## config.mk

```make
export PLATFORM = ihp-sg13g2
export DESIGN_NAME = exe_stage_mc
export DESIGN_NICKNAME = d
export VERILOG_FILES = /design/src/rtl/exe_stage_mc.sv
export SDC_FILE = /design/constraint.sdc
export NUM_CORES = 1
export LEC_CHECK = 0
export ABC_AREA = 1
export BUFFER_PORTS_ARGS = -buffer_cell sg13g2_buf_2
export CORE_ASPECT_RATIO = 0.75
export CORE_UTILIZATION = 54
export CTS_CLUSTER_SIZE = 8
export DETAILED_ROUTE_END_ITERATION = 8
export GPL_TIMING_DRIVEN = 1
export PLACE_DENSITY = 0.83
export SLEW_MARGIN = 20
export SYNTH_ARGS = -nofsm -noshare
export SYNTH_HDL_FRONTEND = slang
export SYNTH_SLANG_ARGS = --single-unit
```

## constraint.sdc

```tcl
create_clock -name clk -period 4.6 [get_ports clk]
set_clock_uncertainty 0.15 [all_clocks]
set_input_delay 0.92 -clock clk [delete_from_list [all_inputs] [get_ports clk]]
set_output_delay 0.92 -clock clk [all_outputs]
set_load 0.01 [all_outputs]
```

## src/rtl/exe_stage_mc.sv

```systemverilog
// exe_stage_mc: multi-cycle ARM execute stage (ALU, NZCV, branch target) with a registered EX/MEM output.
// Define EXE_MUL_EN to build the iterative multiplier for cmd 1010; otherwise that code is unknown.
module exe_stage_mc #(
  parameter int unsigned DATA_W    = 32,
  parameter int unsigned ADDR_W    = 32,
  parameter int unsigned MUL_BPC   = 4,
  parameter int unsigned REG_IDX_W = 4
) (
  input  logic                 clk,
  input  logic                 rst,
  input  logic                 flush,
  input  logic                 in_valid,
  output logic                 in_ready,
  input  logic [3:0]           cmd,
  input  logic                 wb_en_in,
  input  logic                 mem_read_in,
  input  logic                 mem_write_in,
  input  logic                 s_in,
  input  logic                 b_in,
  input  logic [REG_IDX_W-1:0] dest_in,
  input  logic [ADDR_W-1:0]    pc_in,
  input  logic [DATA_W-1:0]    val_rn,
  input  logic [DATA_W-1:0]    val2,
  input  logic [DATA_W-1:0]    val_rm,
  input  logic [23:0]          imm24,
  input  logic [3:0]           sr_in,
  output logic                 out_valid,
  input  logic                 out_ready,
  output logic [DATA_W-1:0]    alu_res,
  output logic [3:0]           sr_out,
  output logic                 sr_we,
  output logic                 branch_taken,
  output logic [ADDR_W-1:0]    branch_address,
  output logic                 wb_en_out,
  output logic                 mem_read_out,
  output logic                 mem_write_out,
  output logic [REG_IDX_W-1:0] dest_out,
  output logic [DATA_W-1:0]    val_rm_out,
  output logic [ADDR_W-1:0]    pc_out,
  output logic                 busy
);

  localparam int unsigned SUM_W = DATA_W + 1;
  localparam logic [3:0] CMD_MOV = 4'b0001;
  localparam logic [3:0] CMD_ADD = 4'b0010;
  localparam logic [3:0] CMD_ADC = 4'b0011;
  localparam logic [3:0] CMD_SUB = 4'b0100;
  localparam logic [3:0] CMD_SBC = 4'b0101;
  localparam logic [3:0] CMD_AND = 4'b0110;
  localparam logic [3:0] CMD_ORR = 4'b0111;
  localparam logic [3:0] CMD_EOR = 4'b1000;
  localparam logic [3:0] CMD_MVN = 4'b1001;

  if ((DATA_W % MUL_BPC) != 0) begin : g_bpc_check
    $error("MUL_BPC must divide DATA_W");
  end

  typedef enum logic [1:0] {IDLE, MUL_RUN, MUL_DONE} state_t;
  state_t state, state_nxt;

  logic can_load_c, accept_c, is_mul_c, mul_last_c;
  logic load_single_c;

  assign can_load_c    = !out_valid || out_ready;
  assign in_ready      = rst && (state == IDLE) && !flush && can_load_c;
  assign accept_c      = in_valid && in_ready;
  assign load_single_c = accept_c && !is_mul_c;

  // Single-cycle ALU; subtraction is rn + ~val2 + cin so carry out is the no-borrow flag
  logic [DATA_W-1:0] res_c, opb_c;
  logic [SUM_W-1:0]  sum_c;
  logic              cin_c, arith_c, known_c, c_c, v_c;
  logic [3:0]        sr_c;

  always_comb begin
    res_c   = '0;
    opb_c   = val2;
    cin_c   = 1'b0;
    arith_c = 1'b0;
    known_c = 1'b1;
    case (cmd)
      CMD_MOV: res_c = val2;
      CMD_MVN: res_c = ~val2;
      CMD_ADD: arith_c = 1'b1;
      CMD_ADC: begin arith_c = 1'b1; cin_c = sr_in[1]; end
      CMD_SUB: begin arith_c = 1'b1; opb_c = ~val2; cin_c = 1'b1; end
      CMD_SBC: begin arith_c = 1'b1; opb_c = ~val2; cin_c = sr_in[1]; end
      CMD_AND: res_c = val_rn & val2;
      CMD_ORR: res_c = val_rn | val2;
      CMD_EOR: res_c = val_rn ^ val2;
      default: known_c = 1'b0;
    endcase
    sum_c = {1'b0, val_rn} + {1'b0, opb_c} + SUM_W'(cin_c);
    if (arith_c) res_c = sum_c[DATA_W-1:0];
    c_c = arith_c ? sum_c[DATA_W] : sr_in[1];
    v_c = arith_c ? ((val_rn[DATA_W-1] == opb_c[DATA_W-1]) && (res_c[DATA_W-1] != val_rn[DATA_W-1]))
                  : sr_in[0];
    sr_c = known_c ? {res_c[DATA_W-1], (res_c == '0), c_c, v_c} : sr_in;
  end

  logic signed [25:0] off_c;
  logic [ADDR_W-1:0]  br_addr_c;
  assign off_c     = {imm24, 2'b00};
  assign br_addr_c = pc_in + ADDR_W'(off_c);

`ifdef EXE_MUL_EN
  localparam logic [3:0]  CMD_MUL   = 4'b1010;
  localparam int unsigned MUL_STEPS = DATA_W / MUL_BPC;
  localparam int unsigned CNT_W     = (MUL_STEPS > 1) ? $clog2(MUL_STEPS) : 1;

  logic [DATA_W-1:0]    mcand, mplier, acc, pp_c, cap_rm;
  logic [CNT_W-1:0]     count;
  logic                 cap_wb, cap_mr, cap_mw, cap_s, cap_b;
  logic [1:0]           cap_cv;
  logic [REG_IDX_W-1:0] cap_dest;
  logic [ADDR_W-1:0]    cap_pc, cap_br;
  logic                 load_mul_c;

  assign is_mul_c   = (cmd == CMD_MUL);
  assign mul_last_c = (count == CNT_W'(MUL_STEPS - 1));
  assign load_mul_c = (state == MUL_DONE) && can_load_c;
  assign busy       = (state == MUL_RUN);

  // Partial product of the low MUL_BPC multiplier bits
  always_comb begin
    pp_c = '0;
    for (int unsigned i = 0; i < MUL_BPC; i++) begin
      if (mplier[i]) pp_c = pp_c + (mcand << i);
    end
  end

  always_ff @(posedge clk or negedge rst) begin
    if (!rst) begin
      mcand    <= '0;
      mplier   <= '0;
      acc      <= '0;
      count    <= '0;
      cap_wb   <= 1'b0;
      cap_mr   <= 1'b0;
      cap_mw   <= 1'b0;
      cap_s    <= 1'b0;
      cap_b    <= 1'b0;
      cap_cv   <= '0;
      cap_dest <= '0;
      cap_pc   <= '0;
      cap_br   <= '0;
      cap_rm   <= '0;
    end else if (accept_c && is_mul_c) begin
      mcand    <= val_rn;
      mplier   <= val2;
      acc      <= '0;
      count    <= '0;
      cap_wb   <= wb_en_in;
      cap_mr   <= mem_read_in;
      cap_mw   <= mem_write_in;
      cap_s    <= s_in;
      cap_b    <= b_in;
      cap_cv   <= sr_in[1:0];
      cap_dest <= dest_in;
      cap_pc   <= pc_in;
      cap_br   <= br_addr_c;
      cap_rm   <= val_rm;
    end else if (state == MUL_RUN) begin
      acc    <= acc + pp_c;
      mcand  <= mcand << MUL_BPC;
      mplier <= mplier >> MUL_BPC;
      count  <= count + CNT_W'(1);
    end
  end
`else
  assign is_mul_c   = 1'b0;
  assign mul_last_c = 1'b1;
  assign busy       = 1'b0;
`endif

  always_ff @(posedge clk or negedge rst) begin
    if (!rst) state <= IDLE;
    else      state <= state_nxt;
  end

  always_comb begin
    state_nxt = state;
    case (state)
      IDLE:     if (accept_c && is_mul_c) state_nxt = MUL_RUN;
      MUL_RUN:  if (mul_last_c) state_nxt = MUL_DONE;
      MUL_DONE: if (can_load_c) state_nxt = IDLE;
      default:  state_nxt = IDLE;
    endcase
    if (flush) state_nxt = IDLE;
  end

  // EX/MEM register: flush beats load, load beats drain, otherwise hold
  always_ff @(posedge clk or negedge rst) begin
    if (!rst) begin
      out_valid      <= 1'b0;
      alu_res        <= '0;
      sr_out         <= '0;
      sr_we          <= 1'b0;
      branch_taken   <= 1'b0;
      branch_address <= '0;
      wb_en_out      <= 1'b0;
      mem_read_out   <= 1'b0;
      mem_write_out  <= 1'b0;
      dest_out       <= '0;
      val_rm_out     <= '0;
      pc_out         <= '0;
    end else if (flush) begin
      out_valid     <= 1'b0;
      sr_we         <= 1'b0;
      branch_taken  <= 1'b0;
      wb_en_out     <= 1'b0;
      mem_read_out  <= 1'b0;
      mem_write_out <= 1'b0;
    end else if (load_single_c) begin
      out_valid      <= 1'b1;
      alu_res        <= res_c;
      sr_out         <= sr_c;
      sr_we          <= s_in;
      branch_taken   <= b_in;
      branch_address <= br_addr_c;
      wb_en_out      <= wb_en_in;
      mem_read_out   <= mem_read_in;
      mem_write_out  <= mem_write_in;
      dest_out       <= dest_in;
      val_rm_out     <= val_rm;
      pc_out         <= pc_in;
`ifdef EXE_MUL_EN
    end else if (load_mul_c) begin
      out_valid      <= 1'b1;
      alu_res        <= acc;
      sr_out         <= {acc[DATA_W-1], (acc == '0), cap_cv};
      sr_we          <= cap_s;
      branch_taken   <= cap_b;
      branch_address <= cap_br;
      wb_en_out      <= cap_wb;
      mem_read_out   <= cap_mr;
      mem_write_out  <= cap_mw;
      dest_out       <= cap_dest;
      val_rm_out     <= cap_rm;
      pc_out         <= cap_pc;
`endif
    end else if (out_ready) begin
      out_valid     <= 1'b0;
      sr_we         <= 1'b0;
      branch_taken  <= 1'b0;
      wb_en_out     <= 1'b0;
      mem_read_out  <= 1'b0;
      mem_write_out <= 1'b0;
    end
  end

endmodule

```

== After elaboration in Yosys (flattened, before gate mapping) ==
Cells that the tools add are included.
Storage, ports and cells
  input bits: 174
  flip-flop bits (word level): 144
Operators by class
  bitwise gates (word level): 5
  muxes and demuxes: 25
  reduce and logical (&&, ||, !) cells: 17
  equal/unequal tests: 15
  $add $sub $neg: 3
Operators by type and width (count)
  one-hot mux 32 bit (5 select lines): 1
  two-way mux 32 bit: 2
  adder 32 x 32 -> 33 bit: 1
  adder 33 x 1 -> 33 bit: 1
  adder 32 bit: 1
  bitwise AND 32 bit: 1
  zero test 32 bit: 1
  NOT 32 bit: 1
  OR 32 bit: 1
  XOR 32 bit: 1
  two-way mux 1 bit: 17
  == test 4 x 3 -> 1 bit, second input constant: 4
  OR reduction 9 bit: 1
  == test 4 x 2 -> 1 bit, second input constant: 2
  == test 4 bit, second input constant: 2
  one-hot mux 2 bit (3 select lines): 1
  logical AND 1 bit: 5
  == test 4 x 1 -> 1 bit, second input constant: 1
  two-way mux 2 bit: 2
  two-way mux 4 bit: 1
  AND reduction 2 bit: 2
  OR reduction 2 bit: 2
  OR reduction 4 bit: 1
  inequality test 3 bit, second input constant: 1
  11 further kinds: 12

== Longest topological paths before layout ==
Gate-level depths: netlist of the first run.
  depth in word-level cells: 10
  depth in mapped cells: 39
  depth with buffers taken out: 39

== Worst setup path after synthesis of the first run ==
Ideal clock, no wire load.
  kind: input -> register
  start: input cmd[2]
  end: register sr_out[2]
  slack: 0.875 ns
  data arrival time: 3.454 ns
  stages: 34
  buffers on the path: 1
  required time: 4.329 ns
  cells stage by stage: inv_4 -> nor3_1 -> buf_4 -> xnor2_1 -> xnor2_1 -> o21ai_1 -> nand2_2 -> nand2_2 -> nand2_2 -> nand2_2 -> nand3_1 -> nand2_2 -> nand3_1 -> nand2_2 -> nand3_1 -> nand2_2 -> nand3_1 -> nand2_2 -> nand3_1 -> nand2_2 -> nand3_1 -> nand2_2 -> nand3_1 -> nand2_2 -> nand3_1 -> nand2_2 -> nand2_2 -> nand2_2 -> nand3_1 -> nand3_1 -> nand3_1 -> nor3_2 -> nand2_1 -> a21oi_2
Between the ends
  cells in the longest elaborated chain, start to end: 8
RTL lines
  start, declared: line 14  | input logic [3:0] cmd,
  == test 4 x 3 -> 1 bit: line 81  | case (cmd)
  OR reduction 2 bit (no source line)
  two-way mux 32 bit
  adder 32 x 32 -> 33 bit: line 93  | sum_c = {1'b0, val_rn} + {1'b0, opb_c} + SUM_W'(cin_c);
  adder 33 x 1 -> 33 bit: line 93
  two-way mux 32 bit: line 94  | if (arith_c) res_c = sum_c[DATA_W-1:0];
  zero test 32 bit: line 98  | sr_c = known_c ? {res_c[DATA_W-1], (res_c == '0), c_c, v_c} : sr_in;
  two-way mux 4 bit (*): line 98
  end signal, assigned: line 217  | sr_out <= sr_c;
  end, declared: line 30  | output logic [3:0] sr_out,
Every way passes the cells marked *; elsewhere a longest branch is shown, timed or not.
A chain may end at the register's enable or synchronous reset.

== Worst setup path in the final report of the first run ==
  start: input cmd[3]
  end: register sr_out[2]
The elaborated chain is that of the path after synthesis.

==> results of run 1 <==
cell type report:
class	count	area (sq um)	share of cell area
Clock inverter	12	65.3	0.00292
Inverter	187	1020	0.0457
Clock buffer	49	1500	0.0672
Tie cell	1	7.26	0.000324
Timing Repair Buffer	403	3500	0.156
Sequential cell	140	6860	0.306
Multi-Input combinational cell	984	9430	0.421
layout by cell type (no fill, tap or decap):
cell      count
buf_2       316
nand2_1     230
inv_1       198
nor2_1      167
dfrbpq_1    140
a21oi_1     105
o21ai_1      91
buf_1        87
mux2_1       70
nand3_1      66
xnor2_1      52
nor3_1       44
buf_8        33
a22oi_1      32
nand2b_1     29
xor2_1       18
nor2b_1      17
nand2_2      16
buf_16       16
and2_1       12
nand4_1       9
nand3b_1      7
a21o_1        5
a21oi_2       4
a221oi_1      3
nor4_1        3
inv_4         1
nor2_2        1
nor2b_2       1
or4_1         1
nor3_2        1
tielo         1
worst max-delay path, delay by kind of cell:
family          cells  cell delay (ps)
compound gates      1               60
xor+xnor            1              120
buf+inv             5              810
simple gates       26             2360
cell families after synthesis:
family / Yosys count
xor gates and xnor gates: 70
AOI/OAI and AO/OA: 240
buffers and inverters: 238
and+or+nand+nor: 604
DFF: 140
other: 1
muxes: 70
registers in the layout (all words and copies together), names as in the netlist:
register        count
val_rm_out         32
dest_out            4
alu_res            32
mem_read_out        1
sr_we               1
mem_write_out       1
wb_en_out           1
branch_address     32
out_valid           1
branch_taken        1
sr_out              4
pc_out             30
power groups by stage:
stage	combinational [W]	clock (W)	sequential (W)
3_3_place_gp	0.000815	0	0.00204
2_1_floorplan	0.000396	0	0.00208
3_5_place_dp	0.000841	0	0.00205
4_1_cts	0.000847	0.00150	0.00204
5_1_grt	0.000926	0.00156	0.00206
6_report	0.000846	0.00149	0.00204
metal layers:
| layer | wire length (microns) | vias up | share of wire |
|---|---|---|---|
| Metal1 | - | 5339 | - |
| Metal2 | 24300 | 4763 | 0.52 |
| Metal3 | 19700 | 389 | 0.42 |
| Metal4 | 2460 | 8 | 0.053 |
| Metal5 | 49 | - | 0.0011 |
final timing paths:
check / start / to / slack (ps)
setup / recovery: cmd[3] / sr_out[2] / 430
hold / removal: pc_out[20] / pc_out[20] / 140
setup reg to reg: out_valid / pc_out[3] / 2540
hold reg to reg: pc_out[20] / pc_out[20] / 140
max in group asynchronous: rst / alu_res[20] / 2680
min in group asynchronous: rst / mem_read_out / 650
through the flow:
step | total power (W) | hold WS [ps] | std cells | cell area, sq um
global route | 0.00454 | 149 | 1776 | 22400
global placement | 0.00286 | 129 | 1715 | 20800
floorplan | 0.00247 | 143 | 1363 | 17700
CTS | 0.00439 | 140 | 1776 | 22400
finish | 0.00438 | 139 | 1776 | 22400
detailed placement | 0.00289 | 133 | 1715 | 20800
==> results.cfg, run 1 <==
[sta]
slew_headroom = 0.846
setup_viol_count_final = 0
final_hold_viol_count = 0
rsz0062_at_grt = false
drv_fanout = 1
setup_ws_ps = 429
slew_violations = 0
max_slew.worst_pin.slew_ps = 386
setup_tns_ps = 0
period_share = 0.907
min_period_ps = 4170
fmax_mhz = 240

[logic_synthesis]
ys_ff_latch = 140
synth_compound_area_frac = 0.129
synth_comb_area_leader = simple AND/OR/NAND/NOR gates
synthMuxAreaShare = 0.0718
yosys.cell_count.top_type = nand2_1
yosysWarningCount = 1
synth_area_per_cell_sq_um = 13.0
yosysTopAreaCellShare = 0.388
syn-num-nets = 1537
synth_xor_area_frac = 0.0574
ys_top_cells_by_count = nand2_1 (230), inv_1 (186), nor2_1 (167)
netlist_instances = 1363
synthTopCellsByArea = dfrbpq_1 (39%), nand2_1 (9.4%), mux2_1 (7.2%)
synth.cell_area_sq_um = 17700
synthSimpleGateAreaFrac = 0.274
synth_ff_type = dfrbpq_1
yosys.area.top_type = dfrbpq_1
ys_types = 31
ys_seq_area_frac = 0.388

[clock_network]
cts_setup_buffers = 0
cts.sinks = 140
htree_levels = 5
cts_tree = done
clock_path_buffers = 3
clkTransAtPathRegs_ps = 30
cts-root-buf = buf_8
holdBufCountCts = 0
clk_latency_ps = 360
cts_buffers = 49
ctsResizeCount = 0

[setup_path]
cp.arrival_ps = 4270
cpMostUsedCell = nand2_1
crit_type = in2reg
max_stage_delay_ps = 310
required_ps = 4700
cp-start-kind = input port
rr_worst_depth = 10
worst_path_max_delay_cell = nor3_1
crit_path_max_fanout = 8
worst_setup_path_end_kind = flip-flop

[global_routing]
grt_first_pass_wirelength_microns = 69800
gr-max-usage-layer = Metal2
use_metal3 = 0.197
grt_max_degree = 17
antenna_found_initial = 0
grt_usage = 0.127
grt_pass1_vias = 10300
use_metal4 = 0.00579
grt_use_metal2 = 0.319
grt_overflow = 0

[floorplanning]
placementRows = 41
io_pins = 318
nWellTaps = 0
core-area_sq_um = 32300
die_height_microns = 192
fp.dieW_microns = 244
initial_core_util = 0.548
dieArea_sq_um = 46800

[routing]
routedWlPerCell_microns = 26.2
vias = 10500
antenna_left = 0
drt_wl_total_microns = 46500
post-route-drc-count = 0
drt_iter0_markers = 760
viasPerCell = 5.91
first_pass_iters = 5

[min_path]
hp-class = reg2reg
holdPathStages = 2

[place]
dp_slack_ps = 158
dp_hpwl_microns = 38100
port_buffers = 316
gp_congestion = 0.541

[finish]
nFillCells = 1548
diodes = 0
drive_gt1_frac = 0.219
utilization = 0.693
layout.nets = 1940
syn2layout_area_growth_pct = 26.5

[pwr]
power_frac_comb = 0.193
p_int_w = 0.00337
seq_power_share = 0.466
p_leak_nw = 780
p_clk_frac = 0.341
powerDensity_nw_per_um2 = 196
p_switching_w = 0.00102
netSwitchingFraction = 0.232
vdd_ir_drop_max_v = 0.00299

[job]
max_cap_viol_count = 0

[run_status]
violations = fanout limit
status = finished, violations left
Power figures use the tool's default switching activity.
==> run 2, diff against run 1 <==
==> constraint.sdc (replaced) <==
create_clock -name clk -period 4.23 [get_ports clk]
set_clock_uncertainty 0.15 [all_clocks]
set_input_delay 0.423 -clock clk [delete_from_list [all_inputs] [get_ports clk]]
set_output_delay 0.423 -clock clk [all_outputs]
set_load 0.05 [all_outputs]
==> run 2 against run 1 <==
Against the previous run:
- the flow still finishes with violations (fanout limit)
- routed wire length increased by 0.60%
- critical path depth unchanged
- cell count decreased by 0.11%
- flip-flop and latch count unchanged
- clock power increased by 9%
- core utilization about the same
- non-clock buffer count decreased by 2
- hold slack got worse by 47 ps
- critical path type unchanged
- critical endpoint unchanged
- highest routed layer unchanged
==> results.cfg, run 2 (synthesis gave the netlist of run 1 again) <==
[run_status]
status = finished, violations left
violations = fanout limit

[routing]
first_pass_iters = 5
dr_wl_metal3_microns = 19900
wl_metal4_microns = 2200
antenna_left = 0
routedWlPerCell_microns = 26.4
viasPerCell = 5.97
post-route-drc-count = 0
drt_iter0_markers = 632
wl_metal2_microns = 24600
drt_wl_total_microns = 46800
vias = 10600

[floorplanning]
io_pins = 318
nWellTaps = 0
die_height_microns = 192
core-area_sq_um = 32300
placementRows = 41
initial_core_util = 0.548
dieArea_sq_um = 46800
fp.dieW_microns = 244

[finish]
diodes = 0
layout.cells.non_filler = 1774
drive_gt1_frac = 0.219
syn2layout_area_growth_pct = 26.4
reg.largest.list = alu_res (32), branch_address (32), val_rm_out (32)
layout.nets = 1938
layout_commonest_cell = buf_2
layout_common_cells = buf_2 (316), nand2_1 (230), inv_1 (198), nor2_1 (167), dfrbpq_1 (140)

[min_path]
hold_end = wb_en_out
hp-class = in2reg
holdPathStages = 3
holdCritStartpoint = wb_en_in

[setup_path]
rr_worst_depth = 10
cp-start-kind = input port
cp.arrival_ps = 3700
cpMostUsedCell = nand2_1
worst_path_max_delay_cell = buf_1
r2r_start = out_valid
crit_type = in2reg
crit_path_max_fanout = 8
max_stage_delay_ps = 270
reg2reg_to = val_rm_out[6]
worst_setup_path_end_kind = flip-flop
r2r_slack_ps = 2090
required_ps = 4330

[place]
dp_hpwl_microns = 38100
dp_cells = 1713
port_buffers = 316
gp_congestion = 0.550

[global_routing]
grt_pass1_vias = 10500
grt_max_degree = 17
antenna_found_initial = 0
grt_overflow = 0
grt_first_pass_wirelength_microns = 70800
grt_usage = 0.129

[sta]
slew_violations = 0
rsz0062_at_grt = false
period_share = 0.850
setup_viol_count_final = 0
fmax_mhz = 278
drv_fanout = 1
final_hold_viol_count = 0
slew_headroom = 0.835
setup_tns_ps = 0
max_slew.worst_pin.slew_ps = 414
min_period_ps = 3590

[clock_network]
htree_levels = 5
clk_latency_ps = 360
cts_buffers = 49
cts_tree = done
holdBufCountCts = 0
cts_setup_buffers = 0
cts-root-buf = buf_8
clkTransAtPathRegs_ps = 20
ctsResizeCount = 0
cts.sinks = 140
clock_path_buffers = 3

[pwr]
p_leak_nw = 773
vdd_ir_drop_max_v = 0.00837
powerDensity_nw_per_um2 = 231

[job]
max_cap_viol_count = 0
## run 2: worst max path at each step
stage	from	end	slack, ps	cells past startpoint
CTS	cmd[3]	sr_out[2]	690	31
floorplan	cmd[2]	sr_out[2]	1000	34
global placement	cmd[3]	sr_out[2]	460	33
global route	cmd[3]	sr_out[2]	300	33
finish	cmd[3]	sr_out[2]	640	33
detailed placement	cmd[3]	sr_out[2]	330	31
## run 2: final cells by class
cell class / count / area (sq um)
clock buffer: 49 / 1500
clock inverter: 12 / 65.3
fill: 1603 / 9910
inverter: 187 / 1020
multi-input combinational: 984 / 9430
sequential: 140 / 6860
tie: 1 / 7.26
timing repair buffer: 401 / 3480
## run 2: metrics by stage
step                utilization  cell area, sq um  setup WS (ps)  total power, W  hold slack, ps
floorplan                     -             17700           1000         0.00308             265
global placement          0.644             20800            465         0.00352             128
detailed placement        0.644             20800            334         0.00355             131
CTS                       0.693             22400            689         0.00518            56.3
global route              0.693             22400            302         0.00535            42.7
finish                    0.693             22400            636         0.00517            92.2
## run 2: layer usage
metal	vias to the layer above	share of wire	track usage
Metal1	5335	-	-
Metal2	4865	0.53	0.325
Metal3	388	0.43	0.199
Metal4	11	0.047	0.00467
Metal5	-	0.0013	0
## run 2: report_power, final
| part | switching, W | internal, W | total, W |
|---|---|---|---|
| logic | 0.000901 | 0.000423 | 0.00132 |
| registers | 0.000106 | 0.00212 | 0.00222 |
| clock network | 0.000494 | 0.00113 | 0.00162 |
| total | 0.00150 | 0.00367 | 0.00517 |
## run 2: worst max-delay path: cells and delay by family
| kind | cells | cell delay, ps |
|---|---|---|
| simple gates | 26 | 2220 |
| compound gates | 1 | 60 |
| xor+xnor | 1 | 120 |
| buf+inv | 5 | 860 |
